==> src/rtl/jtbubl_snd_rstgen.sv <==
// Sound CPU reset generator: holds snd_rstn low while main requests it, then
// for RST_LEN further sound clock enables before releasing.
module jtbubl_snd_rstgen #(
  parameter int RST_LEN = 16
) (
  input  logic clk,
  input  logic rst_n,
  input  logic snd_cen_i,
  input  logic req_i,
  input  logic req_val_i,
  output logic snd_rstn_o
);

  localparam int CW = $clog2(RST_LEN) + 1;
  localparam logic [CW-1:0] RST_INIT = CW'(RST_LEN);

  logic [CW-1:0] cnt_q, cnt_d;
  logic          hold_q, hold_d;
  logic          rstn_q, rstn_d;

  always_comb begin
    cnt_d  = cnt_q;
    hold_d = hold_q;
    // The release countdown only runs once the main side has let go
    if (snd_cen_i && !hold_q && cnt_q != '0) cnt_d = cnt_q - CW'(1);
    if (req_i) begin
      hold_d = req_val_i;
      if (req_val_i) cnt_d = RST_INIT;
    end
    rstn_d = !hold_d && (cnt_d == '0);
  end

  always_ff @(posedge clk or negedge rst_n) begin
    if (!rst_n) begin
      cnt_q  <= RST_INIT;
      hold_q <= 1'b0;
      rstn_q <= 1'b0;
    end else begin
      cnt_q  <= cnt_d;
      hold_q <= hold_d;
      rstn_q <= rstn_d;
    end
  end

  assign snd_rstn_o = rstn_q;

endmodule

==> src/rtl/jtbubl_snd_comm.sv <==
// Main<->sound CPU mailbox for JTBUBL: command/reply latches, pending flags,
// NMI generation towards the sound Z80 and the main-driven sound reset.
module jtbubl_snd_comm #(
  parameter int NMI_LEN = 4,
  parameter int RST_LEN = 16
) (
  input  logic       clk,
  input  logic       rst_n,
  input  logic       main_cen,
  input  logic       snd_cen,
  input  logic       main_we,
  input  logic [7:0] main_din,
  input  logic       main_rd,
  input  logic       main_rstreq,
  input  logic       main_rstval,
  output logic [7:0] main_reply,
  output logic [1:0] main_stat,
  input  logic       snd_rd,
  input  logic       snd_we,
  input  logic [7:0] snd_din,
  input  logic       snd_nmi_en,
  input  logic       snd_nmi_dis,
  output logic [7:0] snd_latch,
  output logic       snd_nmin,
  output logic       snd_rstn
);

  typedef enum logic [1:0] {ST_IDLE, ST_ARMED, ST_ASSERT, ST_HOLD} nmi_st_e;

  localparam logic [3:0] NMI_INIT = 4'(NMI_LEN);

  nmi_st_e    st_q, st_d;
  logic [3:0] ncnt_q, ncnt_d;
  logic       req_q, req_d;
  logic [7:0] cmd_q, cmd_d;
  logic [7:0] reply_q, reply_d;
  logic       cmd_pend_q, cmd_pend_d;
  logic       reply_pend_q, reply_pend_d;
  logic       nmi_en_q, nmi_en_d;

  logic main_wr, main_ack, rst_set, snd_act;

  assign main_wr  = main_we & main_cen;
  assign main_ack = main_rd & main_cen;
  assign rst_set  = main_rstreq & main_cen & main_rstval;
  // Sound-side strobes are dead while the sound CPU is held in reset
  assign snd_act  = snd_cen & snd_rstn;

  jtbubl_snd_rstgen #(.RST_LEN(RST_LEN)) u_rstgen (
    .clk        (clk),
    .rst_n      (rst_n),
    .snd_cen_i  (snd_cen),
    .req_i      (main_rstreq & main_cen),
    .req_val_i  (main_rstval),
    .snd_rstn_o (snd_rstn)
  );

  always_comb begin
    st_d   = st_q;
    ncnt_d = ncnt_q;
    req_d  = req_q | main_wr;
    if (snd_cen) begin
      case (st_q)
        ST_IDLE: begin
          if (req_d) begin
            st_d  = ST_ARMED;
            req_d = 1'b0;
          end
        end
        ST_ARMED: begin
          req_d = 1'b0;
          if (nmi_en_q) begin
            st_d   = ST_ASSERT;
            ncnt_d = NMI_INIT;
          end
        end
        ST_ASSERT: begin
          if (ncnt_q != 4'd0) ncnt_d = ncnt_q - 4'd1;
          if (ncnt_q <= 4'd1) st_d = ST_HOLD;
        end
        ST_HOLD: begin
          st_d  = req_d ? ST_ARMED : ST_IDLE;
          req_d = 1'b0;
        end
        default: st_d = ST_IDLE;
      endcase
    end else if (st_q == ST_ARMED) begin
      // An armed NMI already covers any newer command; only the data changes
      req_d = 1'b0;
    end
    if (rst_set) begin
      st_d   = ST_IDLE;
      ncnt_d = 4'd0;
      req_d  = main_wr;
    end
  end

  always_comb begin
    cmd_d        = main_wr ? main_din : cmd_q;
    reply_d      = (snd_we & snd_act) ? snd_din : reply_q;

    cmd_pend_d   = cmd_pend_q;
    if (snd_rd & snd_act) cmd_pend_d = 1'b0;
    if (rst_set)          cmd_pend_d = 1'b0;
    if (main_wr)          cmd_pend_d = 1'b1;

    reply_pend_d = reply_pend_q;
    if (main_ack)         reply_pend_d = 1'b0;
    if (snd_we & snd_act) reply_pend_d = 1'b1;

    nmi_en_d     = nmi_en_q;
    if (snd_act) begin
      if (snd_nmi_en)  nmi_en_d = 1'b1;
      if (snd_nmi_dis) nmi_en_d = 1'b0;
    end
    if (rst_set) nmi_en_d = 1'b0;
  end

  always_ff @(posedge clk or negedge rst_n) begin
    if (!rst_n) begin
      st_q         <= ST_IDLE;
      ncnt_q       <= 4'd0;
      req_q        <= 1'b0;
      cmd_q        <= 8'd0;
      reply_q      <= 8'd0;
      cmd_pend_q   <= 1'b0;
      reply_pend_q <= 1'b0;
      nmi_en_q     <= 1'b0;
    end else begin
      st_q         <= st_d;
      ncnt_q       <= ncnt_d;
      req_q        <= req_d;
      cmd_q        <= cmd_d;
      reply_q      <= reply_d;
      cmd_pend_q   <= cmd_pend_d;
      reply_pend_q <= reply_pend_d;
      nmi_en_q     <= nmi_en_d;
    end
  end

  assign snd_latch  = cmd_q;
  assign main_reply = reply_q;
  assign main_stat  = {reply_pend_q, cmd_pend_q};
  assign snd_nmin   = (st_q != ST_ASSERT);

endmodule
==> config.mk <==
export PLATFORM = ihp-sg13g2
export DESIGN_NAME = jtbubl_snd_comm
export DESIGN_NICKNAME = d
export VERILOG_FILES = /design/src/rtl/jtbubl_snd_rstgen.sv /design/src/rtl/jtbubl_snd_comm.sv
export SDC_FILE = /design/constraint.sdc
export NUM_CORES = 1
export LEC_CHECK = 0
export BUFFER_PORTS_ARGS = -buffer_cell sg13g2_buf_4
export CAP_MARGIN = 20
export CORE_MARGIN = 17
export CORE_UTILIZATION = 47
export CTS_CLUSTER_SIZE = 5
export DETAILED_ROUTE_END_ITERATION = 7
export HOLD_SLACK_MARGIN = 0.06
export PLACE_DENSITY_LB_ADDON = 0.25
export SLEW_MARGIN = 15
export SYNTH_ARGS = -nofsm -noshare
export SYNTH_HDL_FRONTEND = slang
export SYNTH_HIERARCHICAL = 1
export SYNTH_SLANG_ARGS = --single-unit
==> constraint.sdc <==
create_clock -name clk -period 0.87 [get_ports clk]
set_input_delay 0.087 -clock clk [delete_from_list [all_inputs] [get_ports clk]]
set_output_delay 0.087 -clock clk [all_outputs]
set_load 0.02 [all_outputs]
==> ihp-sg13g2_excerpts/config.mk <==
# Excerpt of ihp-sg13g2/config.mk
# A value set with ?= is a default, which the design's own settings replace.
export DONT_USE_CELLS += \
sg13g2_lgcp_1 \
sg13g2_sighold \
sg13g2_slgcp_1 \
sg13g2_dfrbp_2
export IO_PLACER_V ?= Metal2
export IO_PLACER_H ?= Metal3
export MIN_ROUTING_LAYER    ?= Metal2
export MAX_ROUTING_LAYER    ?= Metal5
==> ihp-sg13g2_excerpts/tech.lef <==
# Excerpt of ihp-sg13g2/lef/sg13g2_tech.lef
LAYER Metal2
  TYPE ROUTING ;
  DIRECTION VERTICAL ;
  PITCH 0.48 ;
  WIDTH 0.20 ;
END Metal2
LAYER Metal3
  TYPE ROUTING ;
  DIRECTION HORIZONTAL ;
  PITCH 0.42 ;
  WIDTH 0.20 ;
END Metal3
LAYER Metal4
  TYPE ROUTING ;
  DIRECTION VERTICAL ;
  PITCH 0.48 ;
  WIDTH 0.20 ;
END Metal4
LAYER Metal5
  TYPE ROUTING ;
  DIRECTION HORIZONTAL ;
  PITCH 0.42 ;
  WIDTH 0.20 ;
END Metal5
# Excerpt of ihp-sg13g2/lef/sg13g2_stdcell.lef
SITE CoreSite
  CLASS CORE ;
  SIZE 0.48 BY 3.78 ;
END CoreSite
==> ihp-sg13g2_excerpts/setRC.tcl <==
# Excerpt of ihp-sg13g2/setRC.tcl
# kohm/um and pF/um, for estimates until the routed wires are extracted.
set_layer_rc -layer Metal2 -resistance 2.53519E-03 -capacitance 1.69121E-04
set_layer_rc -layer Metal3 -resistance 1.54329E-03 -capacitance 1.82832E-04
set_layer_rc -layer Metal4 -resistance 6.31424E-04 -capacitance 1.66454E-04
set_layer_rc -layer Metal5 -resistance 6.84051E-04 -capacitance 8.57431E-05
set_wire_rc -signal -resistance 2.07259E-03 -capacitance 1.73072E-04
set_wire_rc -clock -resistance 2.48603E-03 -capacitance 1.44812E-04
==> ihp-sg13g2_excerpts/cells.lib <==
/* Parts of the Liberty data used for synthesis and timing (excerpt, values as in the source). It
   holds, for a selection of cell families, the type with the most instances after synthesis of run
   1. It also covers part of the worst setup path after layout of run 1. Some of that path's arcs
   have their delay table, with only the index points near the path's slews and loads. Where several
   tables fit an arc's edges, the slowest sets its delay; tables that set no delay on this path are
   left out. Further tables are examples, with their first few index points only. Other cells,
   attributes and tables are omitted. */
/* ihp-sg13g2/lib/sg13g2_stdcell_typ_1p20V_25C.lib */
library (sg13g2_stdcell_typ_1p20V_25C) {
  delay_model : table_lookup;
  capacitive_load_unit (1,pf);
  leakage_power_unit : "1pW";
  time_unit : "1ns";
  voltage_unit : "1V";
  nom_temperature : 25;
  nom_voltage : 1.2;
  operating_conditions (sg13g2_stdcell_typ_1p20V_25C) {
    process : 1;
    temperature : 25;
    voltage : 1.2;
  }
  lu_table_template (TIMING_DELAY_7x7ds1) {
    variable_1 : input_net_transition;
    variable_2 : total_output_net_capacitance;
  }
  power_lut_template (passive_POWER_7x1ds1) {
    variable_1 : input_transition_time;
  }
  cell (sg13g2_buf_4) {
    area : 14.5152;
    pin (X) {
      direction : "output";
      function : "A";
      timing () {
        related_pin : "A";
        timing_sense : positive_unate;
        timing_type : combinational;
        cell_rise (TIMING_DELAY_7x7ds1) {
          index_1 ("0.0186, 0.0966");
          index_2 ("0.001, 0.0936, 0.156");
          values ( \
            "0.0708627, 0.146472, 0.190494", \
            "0.112562, 0.189354, 0.233147" \
          );
        }
      }
    }
    pin (A) {
      direction : "input";
      capacitance : 0.00370215;
    }
  }
  cell (sg13g2_dfrbpq_1) {
    area : 48.9888;
    cell_leakage_power : 510.516;
    pin (Q) {
      direction : "output";
      function : "IQ";
    }
    pin (CLK) {
      direction : "input";
      capacitance : 0.00276968;
      internal_power () {
        rise_power (passive_POWER_7x1ds1) {
          index_1 ("0.0186, 0.0966, 0.174");
          values ( \
            "0.0110468, 0.0106605, 0.0106869" \
          );
        }
      }
    }
    pin (D) {
      direction : "input";
      capacitance : 0.00141962;
    }
    pin (RESET_B) {
      direction : "input";
      capacitance : 0.00508666;
    }
    ff (IQ,IQN) {
      clear : "RESET_B'";
      clocked_on : "CLK";
      next_state : "D";
    }
  }
  cell (sg13g2_dfrbpq_2) {
    area : 50.8032;
    pin (Q) {
      direction : "output";
      function : "IQ";
      timing () {
        related_pin : "CLK";
        timing_sense : non_unate;
        timing_type : rising_edge;
        cell_rise (TIMING_DELAY_7x7ds1) {
          index_1 ("0.0186, 0.0966");
          index_2 ("0.001, 0.0468");
          values ( \
            "0.167479, 0.239245", \
            "0.205028, 0.276785" \
          );
        }
      }
    }
    pin (CLK) {
      direction : "input";
      capacitance : 0.00277906;
    }
    pin (D) {
      direction : "input";
      capacitance : 0.00142328;
    }
    pin (RESET_B) {
      direction : "input";
      capacitance : 0.00513072;
    }
    ff (IQ,IQN) {
      clear : "RESET_B'";
      clocked_on : "CLK";
      next_state : "D";
    }
  }
  cell (sg13g2_inv_1) {
    area : 5.4432;
    cell_leakage_power : 63.0032;
    pin (Y) {
      direction : "output";
      function : "!(A)";
    }
    pin (A) {
      direction : "input";
      capacitance : 0.00286745;
    }
  }
  cell (sg13g2_mux2_1) {
    area : 18.144;
    cell_leakage_power : 246.339;
    pin (X) {
      direction : "output";
      function : "(!S*A0)+(S*A1)";
    }
    pin (A0) {
      direction : "input";
      capacitance : 0.00278055;
    }
    pin (A1) {
      direction : "input";
      capacitance : 0.00288461;
    }
    pin (S) {
      direction : "input";
      capacitance : 0.00505031;
    }
  }
  cell (sg13g2_nand2_1) {
    area : 7.2576;
    cell_leakage_power : 81.2456;
    pin (Y) {
      direction : "output";
      function : "!(A*B)";
    }
    pin (A) {
      direction : "input";
      capacitance : 0.00288593;
    }
    pin (B) {
      direction : "input";
      capacitance : 0.00297812;
    }
  }
  cell (sg13g2_nand3_1) {
    area : 9.072;
    pin (Y) {
      direction : "output";
      function : "!(A*B*C)";
      timing () {
        related_pin : "B";
        timing_sense : negative_unate;
        timing_type : combinational;
        cell_rise (TIMING_DELAY_7x7ds1) {
          index_1 ("0.0966, 0.174");
          index_2 ("0.001, 0.0234");
          values ( \
            "0.057047, 0.136423", \
            "0.0721303, 0.171405" \
          );
        }
      }
    }
    pin (A) {
      direction : "input";
      capacitance : 0.00287977;
    }
    pin (B) {
      direction : "input";
      capacitance : 0.00300949;
    }
    pin (C) {
      direction : "input";
      capacitance : 0.00297917;
    }
  }
  cell (sg13g2_o21ai_1) {
    area : 9.072;
    pin (Y) {
      direction : "output";
      function : "!((A1+A2)*B1)";
      timing () {
        related_pin : "B1";
        timing_sense : negative_unate;
        timing_type : combinational;
        when : "(!A1 * A2)";
        cell_fall (TIMING_DELAY_7x7ds1) {
          index_1 ("0.0186, 0.0966");
          index_2 ("0.001, 0.0234");
          values ( \
            "0.0305325, 0.125421", \
            "0.0513187, 0.164905" \
          );
        }
      }
    }
    pin (A1) {
      direction : "input";
      capacitance : 0.00337155;
    }
    pin (A2) {
      direction : "input";
      capacitance : 0.0033406;
    }
    pin (B1) {
      direction : "input";
      capacitance : 0.00320963;
    }
  }
}
== Word level (Yosys, flattened, before mapping) ==
Index checks and enable logic that the tools add are counted.
Storage, ports and cells
  input bits: 28
  register bits: 33
  word-level logic and storage cells: 78
  output and inout port bits: 20
Operators by class
  magnitude comparators: 1
  equality and inequality tests: 8
  multiplexer cells: 29
  bitwise operators: 8
  add/subtract/negate cells: 2
  reduce and logical (&&, ||, !) cells: 19
Operator list (number)
  two-way mux 4 bit: 4
  two-way mux 1 bit: 15
  two-way mux 5 bit: 3
  != test 3 bit (second input constant): 4
  two-way mux 2 bit: 5
  nonzero test 3 bit: 3
  one-hot mux 2 bit (4 select lines): 1
  one-hot mux 4 bit (2 select lines): 1
  AND reduction 4 bit: 2
  AND 1 bit: 7
  nonzero test 2 bit: 3
  zero test 5 bit: 1
  nonzero test 5 bit: 1
  subtractor 5 x 1 -> 5 bit (second input constant): 1
  equality test 2 bit (second input constant): 2
  less-or-equal comparator 4 x 1 -> 1 bit (second input constant): 1
  nonzero test 4 bit: 1
  subtractor 4 x 1 -> 4 bit (second input constant): 1
  logical AND 1 bit: 3
  OR reduction 3 bit: 1
  equality test 2 x 1 -> 1 bit (second input constant): 1
  zero test 1 bit: 2
  zero test 2 bit: 1
  != test 2 bit (second input constant): 1
  2 further kinds: 2

== Longest topological paths before layout ==
Gate-level depths: netlist of run 1.
  depth in word-level cells: 8
  depth in mapped cells: 7
  mapped depth without buffers: 5

== Modules after synthesis ==
The synthesis of run 1 kept the hierarchy.
Modules (own cells, without submodules)
  jtbubl_snd_comm: cells an instance 104, area an instance 2137.3 um^2, instances 1, seq. area each 1273.7 um^2
  jtbubl_snd_rstgen: cells an instance 34, area an instance 605.9 um^2, instances 1, seq. area each 342.9 um^2

== Worst setup path before layout of run 1 ==
No wires, ideal clock.
  path type: register to register
  start point: reg st_q[0]
  end point: reg ncnt_q[2]
  buffers on the path: 2
  period minus slack after synthesis: 961 ps
  data required time: 743 ps
  path slack: -91 ps
  cell stages (with the launch flop): 8
  arrival: 833 ps
  library setup time: 127 ps
  cell sequence: dfrbpq_1 buf_8 nand2b_2 or3_1 nand3_1 buf_8 o21ai_1 a22oi_1
On the way
  word-level cells in the longest chain between the ends: 4
  elaborated cells between the ends (all ways): 9
  those cells by class: eq/ne (4); mux (3); reduce/logical (2)
RTL lines
  start, declared: line jtbubl_snd_comm.sv:32  | nmi_st_e st_q, st_d;
  start signal, assigned: line jtbubl_snd_comm.sv:130  | st_q <= st_d;
  equality test 2 bit or equality test 2 x 1 -> 1 bit (tied branches): line jtbubl_snd_comm.sv:63  | case (st_q)
  one-hot mux 4 bit (2 select lines): line jtbubl_snd_comm.sv:63
  two-way mux 4 bit: line jtbubl_snd_comm.sv:62  | if (snd_cen) begin
  two-way mux 4 bit: line jtbubl_snd_comm.sv:91  | if (rst_set) begin
  end signal, assigned: line jtbubl_snd_comm.sv:131  | ncnt_q <= ncnt_d;
  end, declared: line jtbubl_snd_comm.sv:33  | logic [3:0] ncnt_q, ncnt_d;
Parallel ways exist; a longest one is shown, timed or not. The select of a mux whose other input is x is not followed.
A chain may end at the register's enable or synchronous reset.

== Worst setup path after layout of run 1 ==
Ends and elaborated chain as after synthesis.

== The excerpt's cells in the synthesized netlist of run 1 ==
Cells by type
  dfrbpq_1: number 33, area of all instances 1616.6 um^2
  mux2_1: number 17, area of all instances 308.4 um^2
  nand2_1: number 16, area of all instances 116.1 um^2
  inv_1: number 11, area of all instances 59.9 um^2
  o21ai_1: number 9, area of all instances 81.6 um^2
  nand3_1: number 3, area of all instances 27.2 um^2
  other types (19): number 49, area of all instances 533.2 um^2
  total: number 138, area of all instances 2743.2 um^2

== Slew, load and delay along the final worst setup path of run 1 ==
Loads are pin plus wire capacitance. Wire resistance can move a delay away from a plain table lookup.
Launch
  path type: register to register
  clock arrival at the launching flip-flop: 0.2102 ns
Arcs
  dfrbpq_2: arc CLK -> Q, edges rise -> rise, input wire delay 0.0000 ns, input transition 0.0396 ns, fanout 3, load 0.0123 pF, arc delay 0.1952 ns
  buf_1: arc A -> X, edges rise -> rise, input wire delay 0.0002 ns, input transition 0.0386 ns, fanout 2, load 0.0083 pF, arc delay 0.0798 ns
  nand4_1: arc B -> Y, edges rise -> fall, input wire delay 0.0001 ns, input transition 0.0430 ns, fanout 2, load 0.0093 pF, arc delay 0.1459 ns
  nand3_1: arc B -> Y, edges fall -> rise, input wire delay 0.0001 ns, input transition 0.1342 ns, fanout 1, load 0.0044 pF, arc delay 0.0780 ns
  buf_4: arc A -> X, edges rise -> rise, input wire delay 0.0000 ns, input transition 0.0562 ns, fanout 7, load 0.0333 pF, arc delay 0.1174 ns
  o21ai_1: arc B1 -> Y, edges rise -> fall, input wire delay 0.0004 ns, input transition 0.0492 ns, fanout 1, load 0.0034 pF, arc delay 0.0494 ns
  a22oi_1: arc A1 -> Y, edges fall -> rise, input wire delay 0.0000 ns, input transition 0.0481 ns, fanout 1, load 0.0028 pF, arc delay 0.0755 ns
At the end point
  arrival: 0.9521 ns
  data required time: 0.9564 ns
  path slack: 0.0043 ns

==> summary.txt, run 1 <==
Worst setup path
  • Critical path's top delay family: simple AND/OR/NAND/NOR gates
  • Cell chain of the critical path: buf_1 -> nand4_1 -> nand3_1 -> buf_4 -> o21ai_1 -> a22oi_1
  • Crit end category: flip-flop
  • Reg2Reg Launch Point: st_q[0]
  • Critical Path RT: 0.96 ns
  • Crit-path slowest cell: dfrbpq_2
  • R2R Setup Slk: 0.004 ns
  • CP peak stage delay: 0.20 ns
  • Worst R2R Path Depth: 6
  • Worst Path Max Fanout: 7
  • Arr. time, crit path: 0.95 ns
  • Critical path class: reg -> reg
  • Worst setup SP type: flip-flop
  • Worst Path Buf+Inv: 2
  • Worst R2R End: ncnt_q[2]

Timing
  • Setup_tns: 0 ns
  • Count of final hold-check violations: 0
  • Crit path time final: 0.866 ns
  • Max-fanout violation count: 0
  • Worst clock skew: 0.00237 ns
  • Relative slew slack: 90.5%
  • Final slew viol count: 0
  • Period utilization: 99.5%
  • RSZ-0062 raised after global routing: yes
  • Final number of setup-violating endpoints: 0
  • Achievable Freq: 1160 MHz
  • Worst-Margin Slew: 0.238 ns

Route
  • WL Metal2: 3.55 mm
  • Vias per cell: 5.47
  • DRT Wirelength: 5.88 mm
  • Initial DRC count: 65
  • Metal4 Wirelength: 82 µm
  • Wire length on Metal3: 2.25 mm
  • DR vias: 1308
  • Routed wire length per instance: 24.6 µm
  • DR pass1 iterations: 4
  • DR top layer: Metal4
  • Antenna Nets Post-Route: 0
  • DR DRC count: 0

Clocking
  • Total CTS buffers: 9
  • Clock Sinks: 33
  • H-tree depth: 3
  • Skew-Pair Late Insertion Delay: 0.21 ns
  • TritonCTS clock tree: done
  • CTS root buf: buf_4
  • Clock slew at reported path FFs: 0.04 ns
  • Clock tree buffer depth: 2

Cells and area
  • Post-layout nets: 262
  • Share of layout cells above drive strength 1: 31.0%
  • Area Growth Syn to Fin: 49.6%
  • Final std cells w/o fill: 239
  • Design Area, Final: 0.00410 mm²
  • Final Core Density: 75.3%
  • N_diodes: 0

Hold path
  • Hold path start: main_we
  • Worst Hold Path Cells: 3
  • Hold Path End: cmd_pend_q
  • HP Class: in -> reg

Synthesis
  • Post-synth top cells: dfrbpq_1 (33), mux2_1 (17), nand2_1 (16)
  • Top_reg_cell synth: dfrbpq_1
  • Mapped Cells: 138
  • Syn Nets: 166
  • Syn Area/Cell: 19.9 µm²
  • Cell Area, Synth: 0.00274 mm²
  • Synth warnings: 4
  • Register area share after synthesis: 58.9%
  • Post-synth top area share: 58.9%
  • Cell with the most instances after synthesis: dfrbpq_1
  • Largest cells by area after synthesis: dfrbpq_1 (59%), mux2_1 (11%), nand2_1 (4.2%), o21ai_1 (3.0%), a21oi_1 (2.6%)
  • Leading area contributor after synthesis: dfrbpq_1
  • Synth Register Bits: 33
  • Distinct cell type count after synthesis: 25

Run
  • # Max-Cap Violations: 0

Global route
  • Vias in the first global route: 1364
  • Largest net degree at the start of global routing: 9
  • First-pass GRT wire length: 8.80 mm
  • Total grt overflow: 0
  • Initial antenna violation count: 0
  • GRT Util Overall: 6.60%

Status
  • Status: completed

Power and ir drop
  • Leakage Power: 125 nW
  • Pwr/cell area: 1260 mW/mm²
  • VDD IR-drop max: 9010 µV

Die
  • DIE HEIGHT: 110 µm
  • # Taps: 0
  • Row count: 19
  • Total core area: 0.00545 mm²
  • Die Footprint: 0.0122 mm²
  • Ports: 48
  • Die width: 110 µm
  • Initial Util: 50.4%

Place
  • DP Area: 0.00352 mm²
  • I/O Buffers: 47
  • Dpl cells: 199
  • RePlAce Congestion: 0.574
  • DP HPWL: 4.27 mm
layout make-up:
class | instances | area (µm²)
multi-input cells | 87 | 1010
fillers | 210 | 1340
flip-flops and latches | 33 | 1620
clock inverters | 7 | 38.1
inverters | 11 | 59.9
clock buffers | 9 | 131
repair buffers | 92 | 1250
report_power, final:
group          total, mW  switching (mW)  internal (mW)
clock network      0.779           0.376          0.403
logic               1.46           0.660          0.797
registers           2.94           0.219           2.72
tightest hold or removal path, stage by stage:
cell	delay, ns
buf_4	0.06
nand2_1	0.06
nand2_1	0.05
flip-flops by register name, summed over array words and instances, names as in the netlist, 2 cells and up:
name,cells
u_rstgen/cnt_q,5
ncnt_q,4
st_q,2
snd_latch,8
main_reply,8
logic make-up after synthesis:
| logic type | after synthesis | synth area share (%) |
|---|---|---|
| buffers and inverters | 18 | 5.29 |
| AND/OR/NAND/NOR | 44 | 14.9 |
| flip-flops | 33 | 58.9 |
| multiplexers | 17 | 11.2 |
| AO/OA/AOI/OAI | 26 | 9.65 |
metrics by stage:
stage	setup slack, ns	total power, mW	hold slack [ns]
after CTS	0.00677	5.11	0.0600
final	0.00431	5.17	0.0784
after global placement	0.00771	4.22	0.247
after floorplan	-0.0797	3.70	0.163
after detailed placement	-0.0203	4.29	0.258
after global routing	-0.0644	5.44	0.0672
cell usage in the layout (no fill, tap or decap), types with 2 or more instances in the layout:
cell / netlist / final
a21oi_1: 8 / 8
a221oi_1: 2 / 2
a22oi_1: 5 / 5
and2_1: 4 / 4
and3_1: 2 / 2
buf_1: 4 / 16
buf_2: 1 / 4
buf_4: 0 / 58
dfrbpq_1: 33 / 30
dfrbpq_2: 0 / 3
dlygate4sd3_1: 0 / 22
inv_1: 11 / 18
mux2_1: 17 / 17
nand2_1: 16 / 16
nand2b_1: 4 / 4
nand2b_2: 2 / 2
nand3_1: 3 / 3
nor2_1: 5 / 4
nor3_1: 2 / 2
nor4_2: 1 / 3
o21ai_1: 9 / 9
what timing repair did:
item	4_1_cts	5_1_grt
pin swaps	0	1
endpoints found under the hold margin	9	13
endpoints found under the setup margin	3	11
setup buffers	0	2
hold buffers	9	13
resized for setup	3	5
layer usage:
| metal | GRT usage (%) | up-vias |
|---|---|---|
| Metal4 | 0 | 0 |
| Metal3 | 9.31 | 23 |
| Metal5 | 0 | - |
| Metal1 | - | 703 |
| Metal2 | 18.3 | 582 |
worst max-delay path by stage:
| stage | cells past startpoint | end | start | slack [ns] |
|---|---|---|---|---|
| floorplan | 7 | ncnt_q[2] | st_q[0] | -0.08 |
| global placement | 6 | ncnt_q[2] | ncnt_q[0] | 0.008 |
| detailed placement | 6 | ncnt_q[1] | st_q[0] | -0.02 |
| CTS | 6 | ncnt_q[2] | st_q[0] | 0.007 |
| global route | 6 | ncnt_q[2] | st_q[0] | -0.06 |
| finish | 6 | ncnt_q[2] | st_q[0] | 0.004 |
Power figures use the tool's default switching activity.
==> inputs of run 2 (changes only) <==
- BUFFER_PORTS_ARGS: -buffer_cell sg13g2_buf_4 -> -buffer_cell sg13g2_buf_2
==> run 2 against run 1 <==
  * Critical path type unchanged
  * Worst setup slack lost 0.029 ns
  * Via count up 2.4%
  * Combinational power decreased by 8%
  * Largest power group unchanged
  * First-iteration DRC count shrank 20%
  * Largest cell class unchanged
  * Clock skew is 0.0015 ns higher
  * Sequential share of layout area is 2.3 points higher
  * Design area shrank 5.5%
  * The run now ends with negative setup slack unresolved
  * Global-route usage rose by 0.14 points
  * Wire length fell by 2.8%
  * Clock power increased by 2%
  * Die area stayed put
  * Count of clock-buffer cells in the layout did not move
==> summary.txt, run 2 (synthesis gave the netlist of run 1 again) <==
Cells and area
  • Fill cell count: 245 (+17%)
  • Area Growth Syn to Fin: 41.3%
  • Commonest non-fill, non-tap cell in the layout: buf_2
  • Commonest cells after routing, fill and taps aside: buf_2 (50), dfrbpq_1 (30), buf_1 (23), dlygate4sd3_1 (20), inv_1 (18)
  • Share of layout cells above drive strength 1: 30.9% (-0.098 points)
  • N_diodes: 0 (unchanged)
  • Area of the multi-input gates: 0.00102 mm² (+1.1%)
  • Reg area: 0.00162 mm² (unchanged)
  • Post-layout nets: 266 (+1.5%)

Worst setup path
  • Reg2Reg Launch Point: st_q[0]
  • Critical Path RT: 0.96 ns (about the same)
  • Worst Path Buf+Inv: 1 (-1)
  • Stages on worst setup path: 6 (unchanged)
  • Critical path class: reg -> reg
  • Arr. time, crit path: 0.98 ns (+0.03 ns)
  • Worst setup SP type: flip-flop
  • Cell chain of the critical path: nand2b_2 -> or3_1 -> nand3_1 -> buf_4 -> o21ai_1 -> a22oi_1
  • Worst R2R Path Depth: 6 (unchanged)
  • R2R Setup Slk: -0.02 ns (-0.03 ns)
  • Crit-path slowest cell: dfrbpq_2
  • Crit path launch: st_q[0]
  • Crit end category: flip-flop
  • CP peak stage delay: 0.20 ns (about the same)
  • Worst Path Max Fanout: 6 (-1)
  • Worst R2R End: ncnt_q[2]
  • Worst Setup EP: ncnt_q[2]
  • Critical path's top delay family: simple AND/OR/NAND/NOR gates

Power and ir drop
  • Pwr Total: 5.06 mW (-2.2%)
  • Combinational fraction of design power: 26.4% (-1.8 points)
  • Pwr/cell area: 1300 mW/mm² (+3.5%)
  • Leakage Power: 129 nW (+3.4%)
  • Int Pwr: 3.80 mW (-3.0%)
  • Clock share of power: 15.7% (+0.6 points)
  • Net Sw Frac: 24.9% (+0.66 points)
  • VDD IR-drop max: 12900 µV (+43%)
  • Switching power: 1.26 mW (+0.48%)
  • Register share of total power: 57.9% (+1.1 points)

Die
  • Ports: 48 (unchanged)
  • Initial Util: 50.4% (unchanged)
  • # Taps: 0 (unchanged)
  • DIE HEIGHT: 110 µm (unchanged)
  • Total core area: 0.00545 mm² (unchanged)
  • Row count: 19 (unchanged)
  • Die Footprint: 0.0122 mm² (unchanged)
  • Die width: 110 µm (unchanged)

Timing
  • Max-fanout violation count: 0 (unchanged)
  • Worst-Margin Slew: 0.225 ns (-0.0125 ns)
  • Fin worst setup slack: -0.0246 ns (-0.0289 ns)
  • Final slew viol count: 0 (unchanged)
  • Count of final hold-check violations: 0 (unchanged)
  • Relative slew slack: 91.0% (+0.50 points)
  • Worst clock skew: 0.00389 ns (+0.00152 ns)
  • Achievable Freq: 1120 MHz (-3.2%)
  • Final number of setup-violating endpoints: 3 (+3)
  • RSZ-0062 raised after global routing: yes
  • Period utilization: 103% (+3.3 points)
  • Crit path time final: 0.895 ns (+0.0289 ns)

Clocking
  • Total CTS buffers: 9 (unchanged)
  • Clock tree buffer depth: 2 (unchanged)
  • CTS root buf: buf_4
  • TritonCTS clock tree: done
  • Clock Sinks: 33 (unchanged)
  • Skew-Pair Late Insertion Delay: 0.22 ns (about the same)
  • H-tree depth: 3 (unchanged)
  • Clock slew at reported path FFs: 0.04 ns (about the same)

Global route
  • First-pass GRT wire length: 8.86 mm (+0.66%)
  • Initial antenna violation count: 0 (unchanged)
  • Vias in the first global route: 1360 (-0.29%)
  • GRT Util Overall: 6.74% (+0.14 points)
  • Largest net degree at the start of global routing: 9 (unchanged)
  • Total grt overflow: 0 (unchanged)

Place
  • RePlAce Congestion: 0.579 (+0.87%)
  • Post-Place Setup Slack: -0.0492 ns (-0.0289 ns)
  • I/O Buffers: 47 (unchanged)
  • DP HPWL: 4.16 mm (-2.7%)

Route
  • DR pass1 iterations: 4 (unchanged)
  • DR vias: 1340 (+2.4%)
  • Antenna Nets Post-Route: 0 (unchanged)
  • DRT Wirelength: 5.72 mm (-2.8%)
  • Initial DRC count: 52 (-20%)
  • Wire length on Metal3: 2.18 mm (-3.0%)
  • Routed wire length per instance: 23.5 µm (-4.4%)
  • Vias per cell: 5.51 (+0.76%)
  • DR DRC count: 0 (unchanged)
  • Metal4 Wirelength: 58 µm (-29%)
  • WL Metal2: 3.48 mm (-2.0%)

Hold path
  • HP Class: in -> reg

Run
  • # Max-Cap Violations: 0 (unchanged)

Status
  • Status: finished, violations left
  • Failing checks: negative setup slack
[run 2: cell types whose count changed in the layout (fill, tap and decap cells not counted), sizes merged]
cell,change
dlygate4sd3,-2
buf,+6
[run 2: power by group through the flow]
stage               sequential [mW]  clock, mW  combinational [mW]
floorplan                      3.03          0               0.671
global placement               2.91          0                1.17
detailed placement             2.94          0                1.21
CTS                            2.93      0.806                1.27
global route                   2.98      0.885                1.47
finish                         2.93      0.793                1.34
[run 2: per-layer routing]
metal	track usage, %	vias to the layer above	share of wire (%)
Metal5	0	-	0
Metal4	0	0	1.0
Metal3	9.43	21	38
Metal2	18.8	612	61
Metal1	-	707	-
[run 2: layout make-up]
type                    count  share of cell area [%]
repair buffers             96                    26.0
clock inverters             7                   0.983
clock buffers               9                    3.37
flip-flops and latches     33                    41.8
inverters                  11                    1.54
multi-input cells          87                    26.3
[run 2: how the worst min path moves through the flow]
stage	from	endpoint	cells after the start
2_1_floorplan	main_rstval	u_rstgen/cnt_q[4]	1
4_1_cts	main_rstval	u_rstgen/cnt_q[4]	2
3_5_place_dp	snd_nmi_dis	nmi_en_q	2
5_1_grt	snd_din[5]	main_reply[5]	2
3_3_place_gp	snd_nmi_dis	nmi_en_q	2
6_report	main_rstval	u_rstgen/cnt_q[4]	2
[run 2: timing repair]
item / in CTS / in global routing
endpoints found under the setup margin: 3 / 9
setup buffers: 1 / 3
hold endpoints to repair: 14 / 5
pin swaps: 0 / 6
hold buffers: 15 / 5
resized for setup: 3 / 8
[run 2: worst register-to-register path, delay by kind of cell (launching register included)]
family	cells	stage delay, ns
AND/OR/NAND/NOR	3	0.31
buffers and inverters	1	0.11
AO/OA/AOI/OAI	2	0.15
flip-flops	1	0.20
[run 2: per-stage QoR]
step / area [µm²] / utilization [%] / hold slack, ns / TNS, ns / cells
after floorplan: 2740 / - / 0.163 / -0.237 / 138
after global placement: 3290 / 60.5 / 0.234 / 0 / 203
after detailed placement: 3290 / 60.5 / 0.241 / -0.0756 / 203
after CTS: 3730 / 68.5 / 0.0605 / -0.0396 / 235
after global routing: 3880 / 71.2 / 0.0624 / -0.253 / 243
final: 3880 / 71.2 / 0.0684 / -0.0373 / 243
==> inputs of run 3 (changes only) <==
- ABC_AREA: default -> 1
==> run 3 against run 2 <==
  * The flow still finishes with violations (negative setup slack)
  * Global-route usage is 0.13 points higher
  * Cell count up 16%
  * Sequential share of layout area down 2.5 points
  * Total power grew 13%
  * Design area increased by 6.9%
  * Critical path depth rose by 2
  * Critical endpoint is now u_rstgen/snd_rstn_o
  * Non-clock buffer count is 4 higher
  * Largest cell class unchanged
  * Worst hold slack improved by 0.0038 ns
  * Register-to-register slack worse by 0.06 ns
==> summary.txt, run 3 <==
Status
  • Status: finished, violations left
  • Failing checks: negative setup slack

Place
  • RePlAce Congestion: 0.479 (-17%)
  • DP Area: 0.00345 mm² (+4.6%)
  • I/O Buffers: 47 (unchanged)
  • Dpl cells: 236 (+16%)
  • DP HPWL: 4.46 mm (+7.4%)

Synthesis
  • Main combinational cell family by area after synthesis: simple AND/OR/NAND/NOR gates
  • Largest cells by area after synthesis: dfrbpq_1 (56%), nand2_1 (13%), mux2_1 (10%), nand3_1 (3.8%), inv_1 (3.0%)
  • Mux share of post-synthesis cell area: 10.1% (-1.1 points)
  • Post-synth top cells: nand2_1 (52), dfrbpq_1 (33), inv_1 (16), mux2_1 (16), nand3_1 (12)
  • Xor and xnor area share after synthesis: 0.505% (+0.50 points)
  • Post-synthesis compound-gate area fraction: 4.42% (-5.2 points)
  • Cell with the most instances after synthesis: nand2_1
  • Synth warnings: 4 (unchanged)
  • Top_reg_cell synth: dfrbpq_1
  • Cell Area, Synth: 0.00288 mm² (+4.8%)
  • Post-synth top area share: 56.2% (-2.7 points)
  • Syn Nets: 198 (+19%)
  • Mapped Cells: 170 (+23%)
  • Leading area contributor after synthesis: dfrbpq_1
  • Synth Register Bits: 33 (unchanged)
  • Distinct cell type count after synthesis: 20 (-20%)
  • Simple-gate share of the synthesized area: 24.6% (+9.7 points)
  • Register area share after synthesis: 56.2% (-2.7 points)
  • Syn Area/Cell: 16.9 µm² (-15%)

Timing
  • Final slew viol count: 0 (unchanged)
  • Final number of setup-violating endpoints: 6 (+3)
  • Count of final hold-check violations: 0 (unchanged)
  • Fin worst setup slack: -0.0800 ns (-0.0554 ns)
  • Worst clock skew: 0.00301 ns (-0.000882 ns)
  • Max-fanout violation count: 0 (unchanged)
  • Achievable Freq: 1050 MHz (-5.8%)
  • Worst-Margin Slew: 0.252 ns (+0.0269 ns)
  • Period utilization: 109% (+6.4 points)
  • RSZ-0062 raised after global routing: yes
  • Crit path time final: 0.950 ns (+0.0554 ns)
  • Relative slew slack: 89.9% (-1.1 points)

Cells and area
  • Design Area, Final: 0.00414 mm² (+6.9%)
  • Commonest non-fill, non-tap cell in the layout: buf_2
  • Fill cell count: 266 (+8.6%)
  • Area Growth Syn to Fin: 44.1%
  • Post-layout nets: 305 (+15%)
  • Commonest cells after routing, fill and taps aside: buf_2 (50), buf_1 (30), nand2_1 (28), dfrbpq_1 (26), nand2_2 (25)
  • Share of layout cells above drive strength 1: 38.7% (+7.8 points)
  • N_diodes: 0 (unchanged)
  • Final std cells w/o fill: 282 (+16%)

Global route
  • Total grt overflow: 0 (unchanged)
  • Vias in the first global route: 1499 (+10%)
  • GRT Util Overall: 6.87% (+0.13 points)
  • Initial antenna violation count: 0 (unchanged)
  • Largest net degree at the start of global routing: 9 (unchanged)
  • First-pass GRT wire length: 9.26 mm (+4.6%)

Die
  • DIE HEIGHT: 112 µm (+1.6%)
  • Die Footprint: 0.0126 mm² (+3.3%)
  • Initial Util: 48.9% (-1.4 points)
  • # Taps: 0 (unchanged)
  • Ports: 48 (unchanged)
  • Die width: 112 µm (+1.6%)
  • Row count: 20 (+1)
  • Total core area: 0.00588 mm² (+7.9%)

Route
  • Initial DRC count: 95 (+83%)
  • DRT Wirelength: 6.33 mm (+11%)
  • DR DRC count: 0 (unchanged)
  • Antenna Nets Post-Route: 0 (unchanged)
  • Vias per cell: 5.45 (-1.1%)
  • DR vias: 1538 (+15%)
  • DR pass1 iterations: 4 (unchanged)
  • Routed wire length per instance: 22.4 µm (-4.6%)

Clocking
  • H-tree depth: 3 (unchanged)
  • Total CTS buffers: 9 (unchanged)
  • CTS root buf: buf_4
  • Clock tree buffer depth: 2 (unchanged)
  • Clock Sinks: 33 (unchanged)
  • Clock slew at reported path FFs: 0.04 ns (about the same)
  • Skew-Pair Late Insertion Delay: 0.22 ns (about the same)
  • TritonCTS clock tree: done

Power and ir drop
  • VDD IR-drop max: 11000 µV (-14%)
  • Register share of total power: 52.8% (-5.1 points)
  • Net Sw Frac: 29.1% (+4.2 points)
  • Pwr/cell area: 1380 mW/mm² (+6.0%)
  • Leakage Power: 142 nW (+9.6%)
  • Combinational fraction of design power: 33.2% (+6.8 points)
  • Pwr Total: 5.73 mW (+13%)
  • Switching power: 1.67 mW (+32%)
  • Int Pwr: 4.06 mW (+7.0%)
  • Clock share of power: 14.0% (-1.7 points)

Hold path
  • HP Class: in -> reg

Run
  • # Max-Cap Violations: 0 (unchanged)

Worst setup path
  • Worst Path Max Fanout: 4 (-2)
  • Critical path class: reg -> reg
  • Worst setup SP type: flip-flop
  • Critical Path RT: 0.98 ns (+0.02 ns)
  • Arr. time, crit path: 1.06 ns (+0.08 ns)
  • Crit end category: flip-flop
[run 3: power by group through the flow]
stage / Sequential [mW] / Clock (mW) / Combinational, mW
finish: 3.03 / 0.801 / 1.90
global route: 3.07 / 0.890 / 2.10
CTS: 2.98 / 0.818 / 1.63
detailed placement: 3.00 / 0 / 1.51
global placement: 2.98 / 0 / 1.46
floorplan: 3.08 / 0 / 0.885
[run 3: per-stage QoR]
stage               hold slack (ns)  setup WS, ns  setup TNS [ns]  util [%]
floorplan                     0.164        0.0600               0         -
global placement              0.242        0.0248               0      58.6
detailed placement            0.243       -0.0802          -0.132      58.6
CTS                          0.0602       -0.0439         -0.0531      66.2
global route                 0.0615        -0.105          -0.581      70.5
finish                       0.0722       -0.0800          -0.161      70.5
[run 3: final cells by class]
class / instances / area, µm² / share of cell area, %
Clock inverter: 7 / 38.1 / 0.919
Clock buffer: 9 / 131 / 3.15
Sequential cell: 33 / 1630 / 39.3
Timing Repair Buffer: 100 / 996 / 24.0
Inverter: 16 / 96.2 / 2.32
Multi-Input combinational cell: 117 / 1250 / 30.3
[run 3: worst paths after layout]
kind                                   start                   to  slack, ns  cells past startpoint
max                        u_rstgen/cnt_q[0]  u_rstgen/snd_rstn_o      -0.08                      8
min                               snd_nmi_en             nmi_en_q       0.07                      3
max reg2reg                u_rstgen/cnt_q[0]  u_rstgen/snd_rstn_o      -0.08                      8
min reg2reg                       cmd_pend_q           cmd_pend_q       0.29                      2
max in group asynchronous              rst_n            ncnt_q[0]       0.44                      2
min in group asynchronous              rst_n         reply_pend_q       0.11                      1
[run 3: cell families (layout without fill, tap and decap cells)]
kind of cell / count (synthesis) / in the layout
and+or+nand+nor: 87 / 87
DFF: 33 / 33
buffers and inverters: 20 / 132
muxes: 16 / 16
AOI/OAI and AO/OA: 13 / 13
xor gates and xnor gates: 1 / 1
[run 3: what timing repair did]
action / CTS / global route
cloned: 0 / 0
gates resized for setup: 8 / 35
setup endpoints to repair: 9 / 11
pin swaps: 6 / 20
setup buffers: 4 / 7
hold endpoints to repair: 14 / 5
hold buffers: 14 / 5
[run 3: layer usage]
metal	global-route usage, %	wire, µm
Metal2	17.7	3480
Metal3	10.5	2600
Metal4	0.115	249
Metal5	0	0
[run 3: worst max-delay path, cell delays in order (launching register included)]
cell and delay (ns):
dfrbpq_2 0.20, nor2_2 0.09, nand3_1 0.17, nand3_1 0.13, nand2_2 0.07, nand2_2 0.04, nand2_2 0.06, nand2_1 0.05
nor2_1 0.04
